==> src/rtl/cpu_sequencer_pkg.sv <==
// Shared definitions for the bus-CPU T-state sequencer:
// opcodes, control-word bit map, idle word and state encoding.
package cpu_seq_pkg;

   localparam logic [3:0] OP_NOP = 4'h0;
   localparam logic [3:0] OP_LDA = 4'h1;
   localparam logic [3:0] OP_ADD = 4'h2;
   localparam logic [3:0] OP_SUB = 4'h3;
   localparam logic [3:0] OP_STA = 4'h4;
   localparam logic [3:0] OP_LDI = 4'h5;
   localparam logic [3:0] OP_JMP = 4'h6;
   localparam logic [3:0] OP_JC  = 4'h7;
   localparam logic [3:0] OP_JZ  = 4'h8;
   localparam logic [3:0] OP_OUT = 4'hE;
   localparam logic [3:0] OP_HLT = 4'hF;

   localparam int CB_CP   = 14;
   localparam int CB_EP   = 13;
   localparam int CB_LP   = 12;
   localparam int CB_NLMA = 11;
   localparam int CB_NLMD = 10;
   localparam int CB_NCE  = 9;
   localparam int CB_NLR  = 8;
   localparam int CB_NLI  = 7;
   localparam int CB_NEI  = 6;
   localparam int CB_NLA  = 5;
   localparam int CB_EA   = 4;
   localparam int CB_SUB  = 3;
   localparam int CB_EU   = 2;
   localparam int CB_NLB  = 1;
   localparam int CB_NLO  = 0;

   localparam logic [14:0] CTRL_IDLE = 15'h0FE3;

   typedef enum logic [3:0] {
      S_WAIT = 4'd0,
      T1     = 4'd1,
      T2     = 4'd2,
      T3     = 4'd3,
      T4     = 4'd4,
      T5     = 4'd5,
      T6     = 4'd6,
      T7     = 4'd7,
      T8     = 4'd8,
      S_HALT = 4'd15
   } state_e;

   // Inverting a bit of the idle word asserts it, whatever its polarity.
   function automatic logic [14:0] flip(
      input logic [14:0] c,
      input int          b
   );
      return c ^ (15'd1 << b);
   endfunction

endpackage

==> src/rtl/cpu_sequencer_if.sv <==
// Sequencer-side bundle: IR opcode, ALU flags, step handshake
// in; control word, T-state and status out.
interface cpu_sequencer_if;

   logic [3:0]  opcode;
   logic        cf;
   logic        zf;
   logic        step_mode;
   logic        step_req;
   logic [14:0] ctrl;
   logic [2:0]  tstate;
   logic        step_ack;
   logic        halted;

   modport master (
      output opcode, cf, zf, step_mode, step_req,
      input  ctrl, tstate, step_ack, halted
   );

   modport slave (
      input  opcode, cf, zf, step_mode, step_req,
      output ctrl, tstate, step_ack, halted
   );

endinterface

==> src/rtl/cpu_seq_ucode.sv <==
// Combinational microcode: T-state, opcode and flags in,
// control word and last-state marker out.
module cpu_seq_ucode
   import cpu_seq_pkg::*;
#(
   parameter bit FIXED_LEN = 1'b0,
   parameter int MAX_T     = 6
) (
   input  logic [3:0]  opcode_i,
   input  state_e      t_i,
   input  logic        cf_i,
   input  logic        zf_i,
   output logic [14:0] ctrl_o,
   output logic        last_o
);

   logic       mem_rd;
   logic       jmp_tk;
   logic       is_ldi;
   logic       is_out;
   logic [3:0] lt;
   logic [3:0] tn;

   always_comb begin
      mem_rd = (opcode_i == OP_LDA) || (opcode_i == OP_ADD)
            || (opcode_i == OP_SUB) || (opcode_i == OP_STA);
      jmp_tk = (opcode_i == OP_JMP)
            || ((opcode_i == OP_JC) && cf_i)
            || ((opcode_i == OP_JZ) && zf_i);
      is_ldi = opcode_i == OP_LDI;
      is_out = opcode_i == OP_OUT;
      tn     = 4'(t_i);

      lt = 4'd3;
      unique case (opcode_i)
         OP_LDA:                         lt = 4'd5;
         OP_ADD, OP_SUB, OP_STA:         lt = 4'd6;
         OP_LDI, OP_JMP, OP_OUT, OP_HLT: lt = 4'd4;
         OP_JC, OP_JZ:                   lt = jmp_tk ? 4'd4 : 4'd3;
         default:                        lt = 4'd3;
      endcase

      ctrl_o = CTRL_IDLE;
      unique case (t_i)
         T1: ctrl_o = flip(flip(CTRL_IDLE, CB_EP), CB_NLMA);
         T2: ctrl_o = flip(CTRL_IDLE, CB_CP);
         T3: ctrl_o = flip(flip(CTRL_IDLE, CB_NCE), CB_NLI);
         T4: begin
            unique case (1'b1)
               mem_rd: ctrl_o = flip(flip(CTRL_IDLE, CB_NEI), CB_NLMA);
               is_ldi: ctrl_o = flip(flip(CTRL_IDLE, CB_NEI), CB_NLA);
               jmp_tk: ctrl_o = flip(flip(CTRL_IDLE, CB_NEI), CB_LP);
               is_out: ctrl_o = flip(flip(CTRL_IDLE, CB_EA), CB_NLO);
               default: ;
            endcase
         end
         T5: begin
            unique case (opcode_i)
               OP_LDA:         ctrl_o = flip(flip(CTRL_IDLE, CB_NCE), CB_NLA);
               OP_ADD, OP_SUB: ctrl_o = flip(flip(CTRL_IDLE, CB_NCE), CB_NLB);
               OP_STA:         ctrl_o = flip(flip(CTRL_IDLE, CB_EA), CB_NLMD);
               default: ;
            endcase
         end
         T6: begin
            unique case (opcode_i)
               OP_ADD: ctrl_o = flip(flip(CTRL_IDLE, CB_EU), CB_NLA);
               OP_SUB: ctrl_o = flip(flip(flip(CTRL_IDLE, CB_EU), CB_NLA), CB_SUB);
               OP_STA: ctrl_o = flip(CTRL_IDLE, CB_NLR);
               default: ;
            endcase
         end
         default: ;
      endcase

      // >= rather than == so a flag or opcode change mid-instruction
      // can never strand the counter past its end state.
      if (FIXED_LEN)
         last_o = tn >= 4'(MAX_T);
      else
         last_o = (tn >= lt) || (tn >= 4'(MAX_T));
   end

endmodule

==> src/rtl/cpu_sequencer.sv <==
// T-state sequencer top: state register, WAIT/HALT handling and
// single-step acknowledge around the microcode decoder.
module cpu_sequencer
   import cpu_seq_pkg::*;
#(
   parameter bit FIXED_LEN = 1'b0,
   parameter int MAX_T     = 6,
   parameter bit STEP_EN   = 1'b1
) (
   input logic            clk,
   input logic            rst,
   cpu_sequencer_if.slave bus
);

   state_e      state_q, state_d;
   logic        stepped_q, stepped_d;
   logic [14:0] uc_ctrl;
   logic        uc_last;
   logic        smode;
   logic        run;
   logic        hlt;
   logic        lst;
   logic [4:0]  drv;

   cpu_seq_ucode #(
      .FIXED_LEN (FIXED_LEN),
      .MAX_T     (MAX_T)
   ) u_ucode (
      .opcode_i (bus.opcode),
      .t_i      (state_q),
      .cf_i     (bus.cf),
      .zf_i     (bus.zf),
      .ctrl_o   (uc_ctrl),
      .last_o   (uc_last)
   );

   assign smode = STEP_EN && bus.step_mode;

   always_comb begin
      run       = (state_q != S_WAIT) && (state_q != S_HALT);
      hlt       = (state_q == T4) && (bus.opcode == OP_HLT);
      lst       = run && uc_last && !hlt;
      state_d   = state_q;
      stepped_d = stepped_q;
      unique case (1'b1)
         state_q == S_HALT: ;
         state_q == S_WAIT: begin
            if (bus.step_req) begin
               state_d   = T1;
               stepped_d = 1'b1;
            end
         end
         hlt: state_d = S_HALT;
         lst: begin
            state_d   = smode ? S_WAIT : T1;
            stepped_d = 1'b0;
         end
         default: state_d = state_e'(state_q + 4'd1);
      endcase
   end

   always_ff @(posedge clk) begin
      if (rst) begin
         state_q   <= smode ? S_WAIT : T1;
         stepped_q <= 1'b0;
      end else begin
         state_q   <= state_d;
         stepped_q <= stepped_d;
      end
   end

   assign bus.ctrl     = (rst || !run) ? CTRL_IDLE : uc_ctrl;
   assign bus.tstate   = run ? state_q[2:0] : 3'd0;
   assign bus.halted   = !rst && (state_q == S_HALT);
   assign bus.step_ack = STEP_EN && !rst && stepped_q
                      && (lst || hlt);

   assign drv = {bus.ctrl[CB_EP], ~bus.ctrl[CB_NCE],
                 ~bus.ctrl[CB_NEI], bus.ctrl[CB_EA],
                 bus.ctrl[CB_EU]};

   a_bus_one: assert property (@(posedge clk) disable iff (rst)
      $countones(drv) <= 1);

   a_t_max: assert property (@(posedge clk) disable iff (rst)
      !run || (4'(state_q) <= 4'(MAX_T)));

endmodule

==> src/flat_wrapper.sv <==
// flat-port wrapper written by rule: the top's interface ports become plain ports
module cpu_sequencer_flat import cpu_seq_pkg::*;
#(
   parameter bit FIXED_LEN = 1'b0,
   parameter int MAX_T     = 6,
   parameter bit STEP_EN   = 1'b1
)
  (clk, rst, bus_opcode, bus_cf, bus_zf, bus_step_mode, bus_step_req, bus_ctrl, bus_tstate, bus_step_ack, bus_halted);
  cpu_sequencer_if bus_i ();
  input logic clk;
  input logic rst;
  input wire logic [$bits(bus_i.opcode)-1:0] bus_opcode;
  input wire logic [$bits(bus_i.cf)-1:0] bus_cf;
  input wire logic [$bits(bus_i.zf)-1:0] bus_zf;
  input wire logic [$bits(bus_i.step_mode)-1:0] bus_step_mode;
  input wire logic [$bits(bus_i.step_req)-1:0] bus_step_req;
  output wire logic [$bits(bus_i.ctrl)-1:0] bus_ctrl;
  output wire logic [$bits(bus_i.tstate)-1:0] bus_tstate;
  output wire logic [$bits(bus_i.step_ack)-1:0] bus_step_ack;
  output wire logic [$bits(bus_i.halted)-1:0] bus_halted;
  assign bus_i.opcode = bus_opcode;
  assign bus_i.cf = bus_cf;
  assign bus_i.zf = bus_zf;
  assign bus_i.step_mode = bus_step_mode;
  assign bus_i.step_req = bus_step_req;
  assign bus_ctrl = bus_i.ctrl;
  assign bus_tstate = bus_i.tstate;
  assign bus_step_ack = bus_i.step_ack;
  assign bus_halted = bus_i.halted;
  cpu_sequencer #(.FIXED_LEN(FIXED_LEN), .MAX_T(MAX_T), .STEP_EN(STEP_EN)) u_core (.clk(clk), .rst(rst), .bus(bus_i));
endmodule
==> config.mk <==
export PLATFORM = asap7
export DESIGN_NAME = cpu_sequencer_flat
export DESIGN_NICKNAME = d
export VERILOG_FILES = /design/src/rtl/cpu_sequencer_pkg.sv /design/src/rtl/cpu_sequencer_if.sv /design/src/rtl/cpu_seq_ucode.sv /design/src/rtl/cpu_sequencer.sv /design/src/flat_wrapper.sv
export SDC_FILE = /design/constraint.sdc
export NUM_CORES = 1
export LEC_CHECK = 0
export ABC_CLOCK_PERIOD_IN_PS = 500
export BUFFER_PORTS_ARGS = -buffer_cell BUFx2_ASAP7_75t_R
export CORE_ASPECT_RATIO = 0.75
export CORE_MARGIN = 1.2
export CORE_UTILIZATION = 27
export CORNER = BC
export DETAILED_ROUTE_END_ITERATION = 8
export PLACE_DENSITY = 0.6
export SYNTH_ARGS = -nofsm -noshare
export SYNTH_HDL_FRONTEND = slang
export SYNTH_SLANG_ARGS = --single-unit
==> constraint.sdc <==
# times in ps, capacitances in fF
create_clock -name clk -period 500 [get_ports clk]
set_input_delay 50 -clock clk [delete_from_list [all_inputs] [get_ports clk]]
set_output_delay 50 -clock clk [all_outputs]
set_load 2 [all_outputs]
==> impl_metrics.csv, run 1 <==
group,metric,value,unit
status,run_status,"completed",
setup_path,critical_path.slowest_cell,"DFFHQNx1",
setup_path,r2r_setup_slack,269,ps
clock_tree,cts_resized,0,
setup_path,critPathCapture,"bus_step_ack",
cells_and_area,area_delta_synth_final,20.71,%
route,ant_nets,0,
cells_and_area,nets,150,
power_and_ir_drop,ir_drop,2.051,mV
synthesis,ys_ff_latch,5,
setup_path,crit_type,"reg2out",
synthesis,ys_async_sr_fraction,0,
floorplan,die_h,8.267,um
grt,grt-ovfl-total,0,
clock_tree,clock_path_buffers,2,
route,first_pass_iters,2,
place,dp.final_hpwl,255.7,um
synthesis,ys_seq_area_frac,0.1176,
grt,grt_pass1_vias,1125,
floorplan,start_util,0.2811,
route,drc_errors,0,
synthesis,syn_area,12.39,um^2
synthesis,synth_top_area_share,0.1176,
sta,drv_slew,0,
sta,setup_viol,0,
cells_and_area,multi_input_area,9.287,um^2
sta,max_freq,3423,MHz
floorplan,core-area,44.09,um^2
clock_tree,hold_buffers,0,
setup_path,endpoint_kind,"output pin",
grt,grt_use_total,0.04718,
sta,finalCriticalPeriod,292.1,ps
synthesis,synthTopCellsByCount,"10 x OA21x2, 10 x OR4x1, 9 x INVx1",
flow_run,cap_violations,0,
clock_tree,clk-insertion-delay-late,27,ps
place,io_buffers,29,
sta,hold_violations,0,
clock_tree,cts_buffers,3,
cells_and_area,ff_latch_area,1.458,um^2
cells_and_area,fill_cells,233,
synthesis,synthCells,116,
route,dr.first_iter.drc_count,37,
route,vias_per_cell,6.989,
synthesis,synth_ff_type,"DFFHQNx1",
synthesis,yosysWarnings,1,
clock_tree,h-tree-depth,1,
sta,final.setup.tns,0,ps
floorplan,die_area,84.51,um^2
setup_path,cp_slowest_stage_delay,58,ps
setup_path,worstPathArrival,242,ps
route,vias,1265,
floorplan,die_w,10.22,um
setup_path,cp-start-kind,"register",
grt,grt_max_degree,21,
sta,relSlewSlack,0.6443,
clock_tree,cts_tree,"built",
setup_path,crit_chain,"INVx1 > AND4x2 > OR4x1 > OA21x2 > AOI211x1 > BUFx2",
cells_and_area,drive_gt1_frac,0.4892,
setup_path,r2r_cells,6,
place,gp_congestion,0.5347,
sta,period_share,0.5842,
clock_tree,root_buffer,"BUFx2",
cells_and_area,diodes,0,
route,wl_per_cell,1.796,um
clock_tree,post-cts-setup-buffers,0,
synthesis,yosysUniqueCellTypes,30,
worst_hold_path,worstHoldPathType,"in2reg",
setup_path,r2r_start,"u_core.state_q[2]",
setup_path,worstSetupStartpoint,"u_core.state_q[2]",
sta,skew,1.306,ps
grt,grt_pass1_wl,509,um
synthesis,synth.area.top_cells,"DFFHQNx1 12%, OA21x2 8.2%, OR4x1 8.2%, OR5x1 6.6%, AND2x2 5.6%",
cells_and_area,final_util,0.3393,
clock_tree,clkSlewWorstSetupHoldPaths,9,ps
setup_path,reg2reg_to,"u_core.stepped_q",
sta,tightest_slew,113.8,ps
setup_path,cp.required,450,ps
power_and_ir_drop,leakage,10.06,nW
floorplan,rows,21,
clock_tree,clock_sinks,5,
power_and_ir_drop,powerDensity,10790,nW/um^2
setup_path,worst-path-max-fanout,11,
floorplan,ioPinCount,30,
synthesis,syn_nets,126,
sta,rsz0062_at_grt,"no",
synthesis,synth.avg_cell_area,0.1068,um^2
route,drt-total-wl,325,um
synthesis,yosys.area.top_type,"DFFHQNx1",
==> how the worst min path moves through the flow <==
stage                        to  cells after the start             start
6_report       u_core.stepped_q                      2      bus_step_req
5_1_grt        u_core.stepped_q                      2      bus_step_req
4_1_cts        u_core.stepped_q                      2      bus_step_req
3_5_place_dp   u_core.stepped_q                      2  u_core.stepped_q
3_3_place_gp   u_core.stepped_q                      2  u_core.stepped_q
2_1_floorplan  u_core.stepped_q                      2  u_core.stepped_q
==> report_power, final <==
| part | switching [mW] | leakage, nW | internal (mW) |
|---|---|---|---|
| Clock | 0.00663 | 0.174 | 0.0105 |
| Combinational | 0.0466 | 9.08 | 0.0559 |
| Sequential | 0.0176 | 0.801 | 0.0242 |
==> state kept, by name, summed over array words and instances (netlist names) <==
register	flops
u_core.stepped_q	1
u_core.state_q	4
==> critical path, delay by kind of cell (launching register included) <==
kind                   cells  cell delay, ps
AOI/OAI and AO/OA          2              36
buffers and inverters      2              62
DFF                        1              58
and+or+nand+nor            2              54
==> layer usage <==
layer,vias to the layer above,global-route usage,wire length (um)
M5,0,0.01776,12
M7,-,0,0
M1,481,-,-
M2,654,0.1242,140
M3,115,0.07180,127
M4,15,0.01978,44
M6,0,0,0
==> layout make-up <==
type                            count  share of cell area
Timing Repair Buffer               29              0.1413
Sequential cell                     5             0.09747
Tap cell                           42             0.08187
Multi-Input combinational cell     89              0.6209
Clock buffer                        4             0.01949
Inverter                           12             0.03899
==> placed cells by master (no fill, tap or decap), drive strengths merged <==
cell type	n
OR4	11
AOI21	1
OR5	7
AOI211	3
OR3	9
XOR2	2
BUF	33
INV	12
AND5	2
NOR3	1
AND2	10
OA21	10
NAND2	4
OA211	2
DFFHQN	5
OR2	1
NOR2	6
AO21	3
AO32	1
AND3	8
AND4	8
==> through the flow <==
stage | hold slack, ps | instances | setup WS (ps) | power, mW | instance area [um^2]
floorplan | 48.02 | 116 | 273.6 | 0.1334 | 12.39
global placement | 49.10 | 177 | 236.1 | 0.1439 | 14.67
detailed placement | 49.40 | 177 | 236.4 | 0.1438 | 14.67
CTS | 44.08 | 181 | 211.8 | 0.1611 | 14.96
global route | 43.14 | 181 | 200.7 | 0.1679 | 14.96
finish | 44.86 | 181 | 207.9 | 0.1614 | 14.96
==> cells by family after synthesis <==
family                 after synthesis  share of synthesized area
AO/OA/AOI/OAI                       20                     0.1847
XOR/XNOR                             2                    0.02588
flip-flops                           5                     0.1176
AND/OR/NAND/NOR                     67                     0.5388
buffers and inverters               22                     0.1329
Power figures use the tool's default switching activity.
==> run 2, diff against run 1 <==
--- a/config.mk
+++ b/config.mk
@@ -5,14 +5,15 @@
 export SDC_FILE = /design/constraint.sdc
 export NUM_CORES = 1
 export LEC_CHECK = 0
-export ABC_CLOCK_PERIOD_IN_PS = 500
+export ABC_AREA = 1
+export ABC_CLOCK_PERIOD_IN_PS = 280
 export BUFFER_PORTS_ARGS = -buffer_cell BUFx2_ASAP7_75t_R
 export CORE_ASPECT_RATIO = 0.75
 export CORE_MARGIN = 1.2
 export CORE_UTILIZATION = 27
 export CORNER = BC
 export DETAILED_ROUTE_END_ITERATION = 8
-export PLACE_DENSITY = 0.6
+export PLACE_DENSITY = 0.59
 export SYNTH_ARGS = -nofsm -noshare
 export SYNTH_HDL_FRONTEND = slang
 export SYNTH_SLANG_ARGS = --single-unit
==> constraint.sdc (replaced) <==
# times in ps, capacitances in fF
create_clock -name clk -period 280 [get_ports clk]
set_input_delay 28 -clock clk [delete_from_list [all_inputs] [get_ports clk]]
set_output_delay 28 -clock clk [all_outputs]
set_load 2 [all_outputs]
==> run 2 against run 1 <==
Against the previous run:
- hold slack got worse by 26 ps
- first-iteration DRC count grew 2.7%
- final cell count up 16%
- sequential share of layout area down 1.1 points
- final area up 13%
- synthesized area increased by 11%
- global-route usage decreased by 0.65 points
- combinational power increased by 130%
- non-clock buffer count grew 2
- die area increased by 7.9%
- clock power rose by 74%
- power increased by 110%
- critical endpoint is now bus_ctrl[3]
- largest cell class unchanged
==> impl_metrics.csv, run 2 <==
group,metric,value,unit
status,run_status,"completed",
synthesis,synth_ff_type,"DFFHQNx1",
clock_tree,cts_resized,0,
sta,hold_violations,0,
sta,relSlewSlack,0.8098,
synthesis,yosysWarnings,1,
clock_tree,clkSlewWorstSetupHoldPaths,9,ps
cells_and_area,largest_register_ffs,4,
grt,grt_use_total,0.04064,
worst_hold_path,min_from,"bus_step_mode",
worst_hold_path,worstHoldPathType,"in2reg",
setup_path,critical_path.slowest_cell,"DFFHQNx1",
sta,tightest_slew,60.85,ps
floorplan,die_area,91.21,um^2
synthesis,yosysUniqueCellTypes,31,
route,m3_length,113,um
place,dp.final_hpwl,262.2,um
synthesis,yosys.area.top_type,"NOR2x1",
clock_tree,cts_tree,"built",
cells_and_area,ff_latch_area,1.458,um^2
synthesis,ys_async_sr_fraction,0,
setup_path,reg2reg_to,"u_core.state_q[0]",
route,first_pass_iters,2,
sta,rsz0062_at_grt,"no",
clock_tree,hold_buffers,0,
setup_path,cp.required,252,ps
floorplan,start_util,0.2836,
setup_path,crit_type,"reg2out",
power_and_ir_drop,p_sw_frac,0.4890,
clock_tree,clock_sinks,5,
grt,grt_pass1_wl,486,um
cells_and_area,area_delta_synth_final,22.93,%
route,drt-total-wl,287,um
setup_path,worstPathBufferInverterCount,3,
clock_tree,h-tree-depth,1,
setup_path,r2r_setup_slack,76,ps
cells_and_area,layout_commonest_cell,"BUFx2",
route,vias,1113,
route,wl_m2,130,um
clock_tree,clock_path_buffers,2,
route,ant_nets,0,
route,route.m4.wl,28,um
route,dr.first_iter.drc_count,38,
cells_and_area,top_regs,"u_core.state_q: 4 flops, u_core.stepped_q: 1 flops",
power_and_ir_drop,switchingPower,0.1635,mW
floorplan,die_h,8.576,um
power_and_ir_drop,leakage,11.05,nW
synthesis,synth.area.top_cells,"NOR2x1 11%, DFFHQNx1 11%, NAND2x1 9.6%, INVx1 8.0%, AND2x2 7.0%",
power_and_ir_drop,p_clk_frac,0.089,
route,drc_errors,0,
grt,grt_pass1_vias,1064,
setup_path,endpoint_kind,"output pin",
route,wl_per_cell,1.367,um
grt,grt-ovfl-total,0,
synthesis,synthTopCellsByCount,"25 x INVx1, 18 x NOR2x1, 15 x NAND2x1",
synthesis,synth_most_common_cell,"INVx1",
place,gp_congestion,0.5221,
cells_and_area,drive_gt1_frac,0.3675,
sta,drv_slew,0,
worst_hold_path,whs_path_depth,4,
floorplan,core-area,48.43,um^2
clock_tree,post-cts-setup-buffers,0,
setup_path,r2r_start,"u_core.state_q[1]",
place,io_buffers,29,
sta,fin_ws,10.82,ps
route,vias_per_cell,5.300,
cells_and_area,top_register,"u_core.state_q",
setup_path,critPathMostFrequentCell,"AND2x4",
power_and_ir_drop,pwr-share-comb,0.723,
setup_path,worstPathArrival,241,ps
sta,whs,18.42,ps
cells_and_area,nets,177,
power_and_ir_drop,powerDensity,19800,nW/um^2
setup_path,crit_chain,"AND2x2 > AND2x4 > NOR2x2 > AND2x4 > INVx3 > AO21x2 > INVx2 > AND3x4 > AND2x4 > BUFx2",
floorplan,die_w,10.64,um
cells_and_area,multi_input_area,10.21,um^2
power_and_ir_drop,ir_drop,4.792,mV
cells_and_area,final_cell_mix,"33 x BUFx2, 25 x INVx1, 18 x NOR2x1, 15 x NAND2x1, 11 x AND2x2",
sta,setup_viol,0,
clock_tree,root_buffer,"BUFx2",
setup_path,r2r_cells,9,
synthesis,synthCells,137,
sta,finalCriticalPeriod,269.2,ps
clock_tree,cts_buffers,3,
synthesis,ys_seq_area_frac,0.1062,
synthesis,syn_area,13.73,um^2
floorplan,ioPinCount,30,
synthesis,synth.avg_cell_area,0.1002,um^2
power_and_ir_drop,p_seq_frac,0.188,
floorplan,rows,22,
setup_path,cp-start-kind,"register",
flow_run,cap_violations,0,
sta,period_share,0.9614,
place,post-place-ws,40.19,ps
setup_path,worst-path-max-fanout,8,
sta,final.setup.tns,0,ps
sta,skew,1.026,ps
grt,grt_max_degree,11,
setup_path,crit_family,"simple AND/OR/NAND/NOR gates",
setup_path,cp_slowest_stage_delay,59,ps
power_and_ir_drop,p_int,0.1708,mW
worst_hold_path,hold_end,"u_core.state_q[0]",
synthesis,synth_top_area_share,0.1146,
sta,max_freq,3715,MHz
synthesis,ys_ff_latch,5,
synthesis,syn_nets,147,
clock_tree,clk-insertion-delay-late,26,ps
cells_and_area,fill_cells,276,
cells_and_area,diodes,0,
run 2: cell count changes after synthesis, sizes merged, moves of 9 or more:
cell   delta
INV      +17
NAND2    +12
NOR2     +16
OA21      -9
OR4      -10
run 2: logic make-up after synthesis:
group / after synthesis / synth area share
and+or+nand+nor: 71 / 0.5287
buffers and inverters: 35 / 0.1507
AOI/OAI and AO/OA: 26 / 0.2144
DFF: 5 / 0.1062
run 2: final cells by class:
cell class	instances	share of cell area
Multi-Input combinational cell	97	0.6045
Timing Repair Buffer	31	0.1356
Tap cell	44	0.07599
Inverter	29	0.08031
Sequential cell	5	0.08636
Clock buffer	4	0.01727
run 2: worst max-delay path by stage:
| stage | startpoint | to | slack [ps] | depth (start not counted) |
|---|---|---|---|---|
| 3_3_place_gp | u_core.state_q[1] | bus_ctrl[3] | 41 | 10 |
| 2_1_floorplan | u_core.state_q[1] | bus_ctrl[3] | 69 | 11 |
| 4_1_cts | u_core.state_q[1] | bus_ctrl[3] | 11 | 10 |
| 6_report | u_core.state_q[1] | bus_ctrl[3] | 11 | 10 |
| 5_1_grt | u_core.state_q[1] | bus_ctrl[3] | 3 | 10 |
| 3_5_place_dp | u_core.state_q[1] | bus_ctrl[3] | 40 | 10 |
run 2: power by group through the flow:
stage	sequential [mW]	combinational [mW]	clock, mW
final	0.0630	0.242	0.0297
after CTS	0.0630	0.244	0.0300
after detailed placement	0.0637	0.244	0
after floorplan	0.0518	0.223	0
after global placement	0.0633	0.245	0
after global routing	0.0644	0.257	0.0314
run 2: worst min-delay path, cell delays in order:
cell and delay (ps):
BUFx2 10, INVx1 5, OAI21x1 5, AOI21x1 7
run 2: per-stage QoR:
step,cell area [um^2],total power [mW],std cells,util
6_report,16.88,0.3343,210,0.3486
5_1_grt,16.88,0.3527,210,0.3486
4_1_cts,16.88,0.3371,210,0.3486
3_5_place_dp,16.59,0.3073,206,0.3426
3_3_place_gp,16.59,0.3079,206,0.3426
2_1_floorplan,13.73,0.2748,137,-
run 2: layer usage:
metal / vias to the layer above / global-route usage / part of all wire
M7: - / 0 / 0
M6: 0 / 0 / 0
M5: 0 / 0.01753 / 0.049
M4: 17 / 0.01432 / 0.098
M3: 51 / 0.06374 / 0.39
M2: 553 / 0.1048 / 0.45
M1: 492 / - / -
==> run 3, diff against run 2 <==
--- a/config.mk
+++ b/config.mk
@@ -10,10 +10,10 @@
 export BUFFER_PORTS_ARGS = -buffer_cell BUFx2_ASAP7_75t_R
 export CORE_ASPECT_RATIO = 0.75
 export CORE_MARGIN = 1.2
-export CORE_UTILIZATION = 27
+export CORE_UTILIZATION = 50
 export CORNER = BC
 export DETAILED_ROUTE_END_ITERATION = 8
-export PLACE_DENSITY = 0.59
+export PLACE_DENSITY = 0.88
 export SYNTH_ARGS = -nofsm -noshare
 export SYNTH_HDL_FRONTEND = slang
 export SYNTH_SLANG_ARGS = --single-unit
==> run 3 against run 2 <==
Against the previous run:
- non-clock buffer count unchanged
- wire length is 2.8% higher
- sequential cell count unchanged
- fmax decreased by 0.96%
- register-to-register slack worse by 2 ps
- clock skew about the same
- worst setup slack worse by 2.6 ps
- final area down 2.1%
- power is 1.5% higher
- critical path type unchanged
- critical endpoint unchanged
- largest cell class unchanged
==> impl_metrics.csv, run 3 (synthesized netlist as in run 2, its figures left out) <==
group,metric,value,unit
sta,period_share,0.9706,
place,dpl_cell_area,16.24,um^2
cells_and_area,largest_register_ffs,4,
clock_tree,clock_path_buffers,2,
place,dp.cells,194,
cells_and_area,top_register,"u_core.state_q",
power_and_ir_drop,pwr-share-comb,0.722,
sta,tightest_slew,61.20,ps
route,first_pass_iters,3,
floorplan,core-area,25.89,um^2
grt,grt-ovfl-total,0,
flow_run,cap_violations,0,
sta,skew,0.9987,ps
clock_tree,root_buffer,"BUFx2",
clock_tree,cts_tree,"built",
power_and_ir_drop,p_int,0.1709,mW
cells_and_area,finalInstanceArea,16.53,um^2
route,vias_per_cell,6.030,
place,io_buffers,29,
cells_and_area,top_regs,"u_core.state_q: 4 flops, u_core.stepped_q: 1 flops",
cells_and_area,multi_input_area,10.21,um^2
power_and_ir_drop,powerDensity,20530,nW/um^2
floorplan,die_w,8.451,um
sta,final.setup.tns,0,ps
floorplan,start_util,0.5304,
floorplan,die_h,6.938,um
setup_path,cp.required,252,ps
place,gp_congestion,0.4895,
floorplan,ioPinCount,30,
grt,grt_pass1_wl,480,um
route,wl_per_cell,1.490,um
status,run_status,"completed",
setup_path,endpoint_kind,"output pin",
power_and_ir_drop,switchingPower,0.1685,mW
place,dp.final_hpwl,266.7,um
power_and_ir_drop,leakage,11.05,nW
sta,relSlewSlack,0.8087,
power_and_ir_drop,p_seq_frac,0.190,
cells_and_area,nets,177,
cells_and_area,drive_gt1_frac,0.3675,
cells_and_area,final_cell_mix,"33 x BUFx2, 25 x INVx1, 18 x NOR2x1, 15 x NAND2x1, 11 x AND2x2",
power_and_ir_drop,p_sw_frac,0.4964,
floorplan,rows,16,
clock_tree,post-cts-setup-buffers,0,
clock_tree,cts_buffers,3,
cells_and_area,ff_latch_area,1.458,um^2
route,vias,1194,
sta,fin_ws,8.220,ps
clock_tree,clock_sinks,5,
route,drt-total-wl,295,um
clock_tree,cts_resized,0,
setup_path,worstPathArrival,244,ps
place,post-place-ws,38.81,ps
clock_tree,hold_buffers,0,
power_and_ir_drop,p_total,0.3394,mW
route,drc_errors,0,
cells_and_area,layout_commonest_cell,"BUFx2",
sta,hold_violations,0,
power_and_ir_drop,ir_drop,4.785,mV
worst_hold_path,worstHoldPathType,"in2reg",
sta,drv_slew,0,
setup_path,worst-path-max-fanout,8,
clock_tree,clkSlewWorstSetupHoldPaths,9,ps
setup_path,crit_type,"reg2out",
route,dr.first_iter.drc_count,8,
grt,grt_use_total,0.06342,
sta,finalCriticalPeriod,271.8,ps
route,ant_nets,0,
floorplan,die_area,58.63,um^2
cells_and_area,layoutNonFillerInstCount,198,
grt,grt_max_degree,10,
grt,grt_pass1_vias,1119,
power_and_ir_drop,p_clk_frac,0.088,
sta,setup_viol,0,
sta,max_freq,3679,MHz
setup_path,cp-start-kind,"register",
clock_tree,clk-insertion-delay-late,26,ps
clock_tree,h-tree-depth,1,
cells_and_area,fill_cells,141,
cells_and_area,area_delta_synth_final,20.39,%
sta,rsz0062_at_grt,"no",
cells_and_area,diodes,0,
-- run 3: worst paths after layout --
path,startpoint,endpoint,slack [ps],cells after the start
setup / recovery,u_core.state_q[1],bus_ctrl[3],8,10
hold / removal,bus_step_mode,u_core.state_q[0],20,4
setup reg to reg,u_core.state_q[1],u_core.state_q[0],73,9
hold reg to reg,u_core.stepped_q,u_core.stepped_q,61,4
-- run 3: layout make-up --
| type | count | share of cell area |
|---|---|---|
| clock buffers | 4 | 0.01764 |
| inverters | 29 | 0.08201 |
| multi-input cells | 97 | 0.6173 |
| repair buffers | 31 | 0.1384 |
| well taps | 32 | 0.05644 |
| flip-flops and latches | 5 | 0.08818 |
-- run 3: stage by stage --
step / hold slack, ps / util
after floorplan: 31.72 / -
after CTS: 19.52 / 0.6385
final: 19.52 / 0.6385
after global routing: 19.72 / 0.6385
after detailed placement: 47.81 / 0.6273
after global placement: 45.63 / 0.6273
-- run 3: power groups by stage --
stage | Sequential [mW] | Combinational, mW | Clock, mW
finish | 0.0644 | 0.245 | 0.0300
global route | 0.0651 | 0.256 | 0.0312
global placement | 0.0637 | 0.240 | 0
CTS | 0.0641 | 0.245 | 0.0299
detailed placement | 0.0645 | 0.244 | 0
floorplan | 0.0518 | 0.223 | 0
-- run 3: per-layer routing --
layer  vias to the layer above  routed length (um)  track usage
M1                         492                   -            -
M2                         591                 111       0.1395
M3                          88                 142       0.1274
M4                          23                  28      0.01951
M5                           0                  14      0.02118
M6                           0                   0            0
M7                           -                   0            0
-- run 3: critical path, stage by stage (launching register included) --
cell and delay, ps:
DFFHQNx1 59, AND2x2 32, AND2x4 19, NOR2x2 11, AND2x4 17, INVx3 6
AO21x2 20, INVx2 7, AND3x4 19, AND2x4 13, BUFx2 14
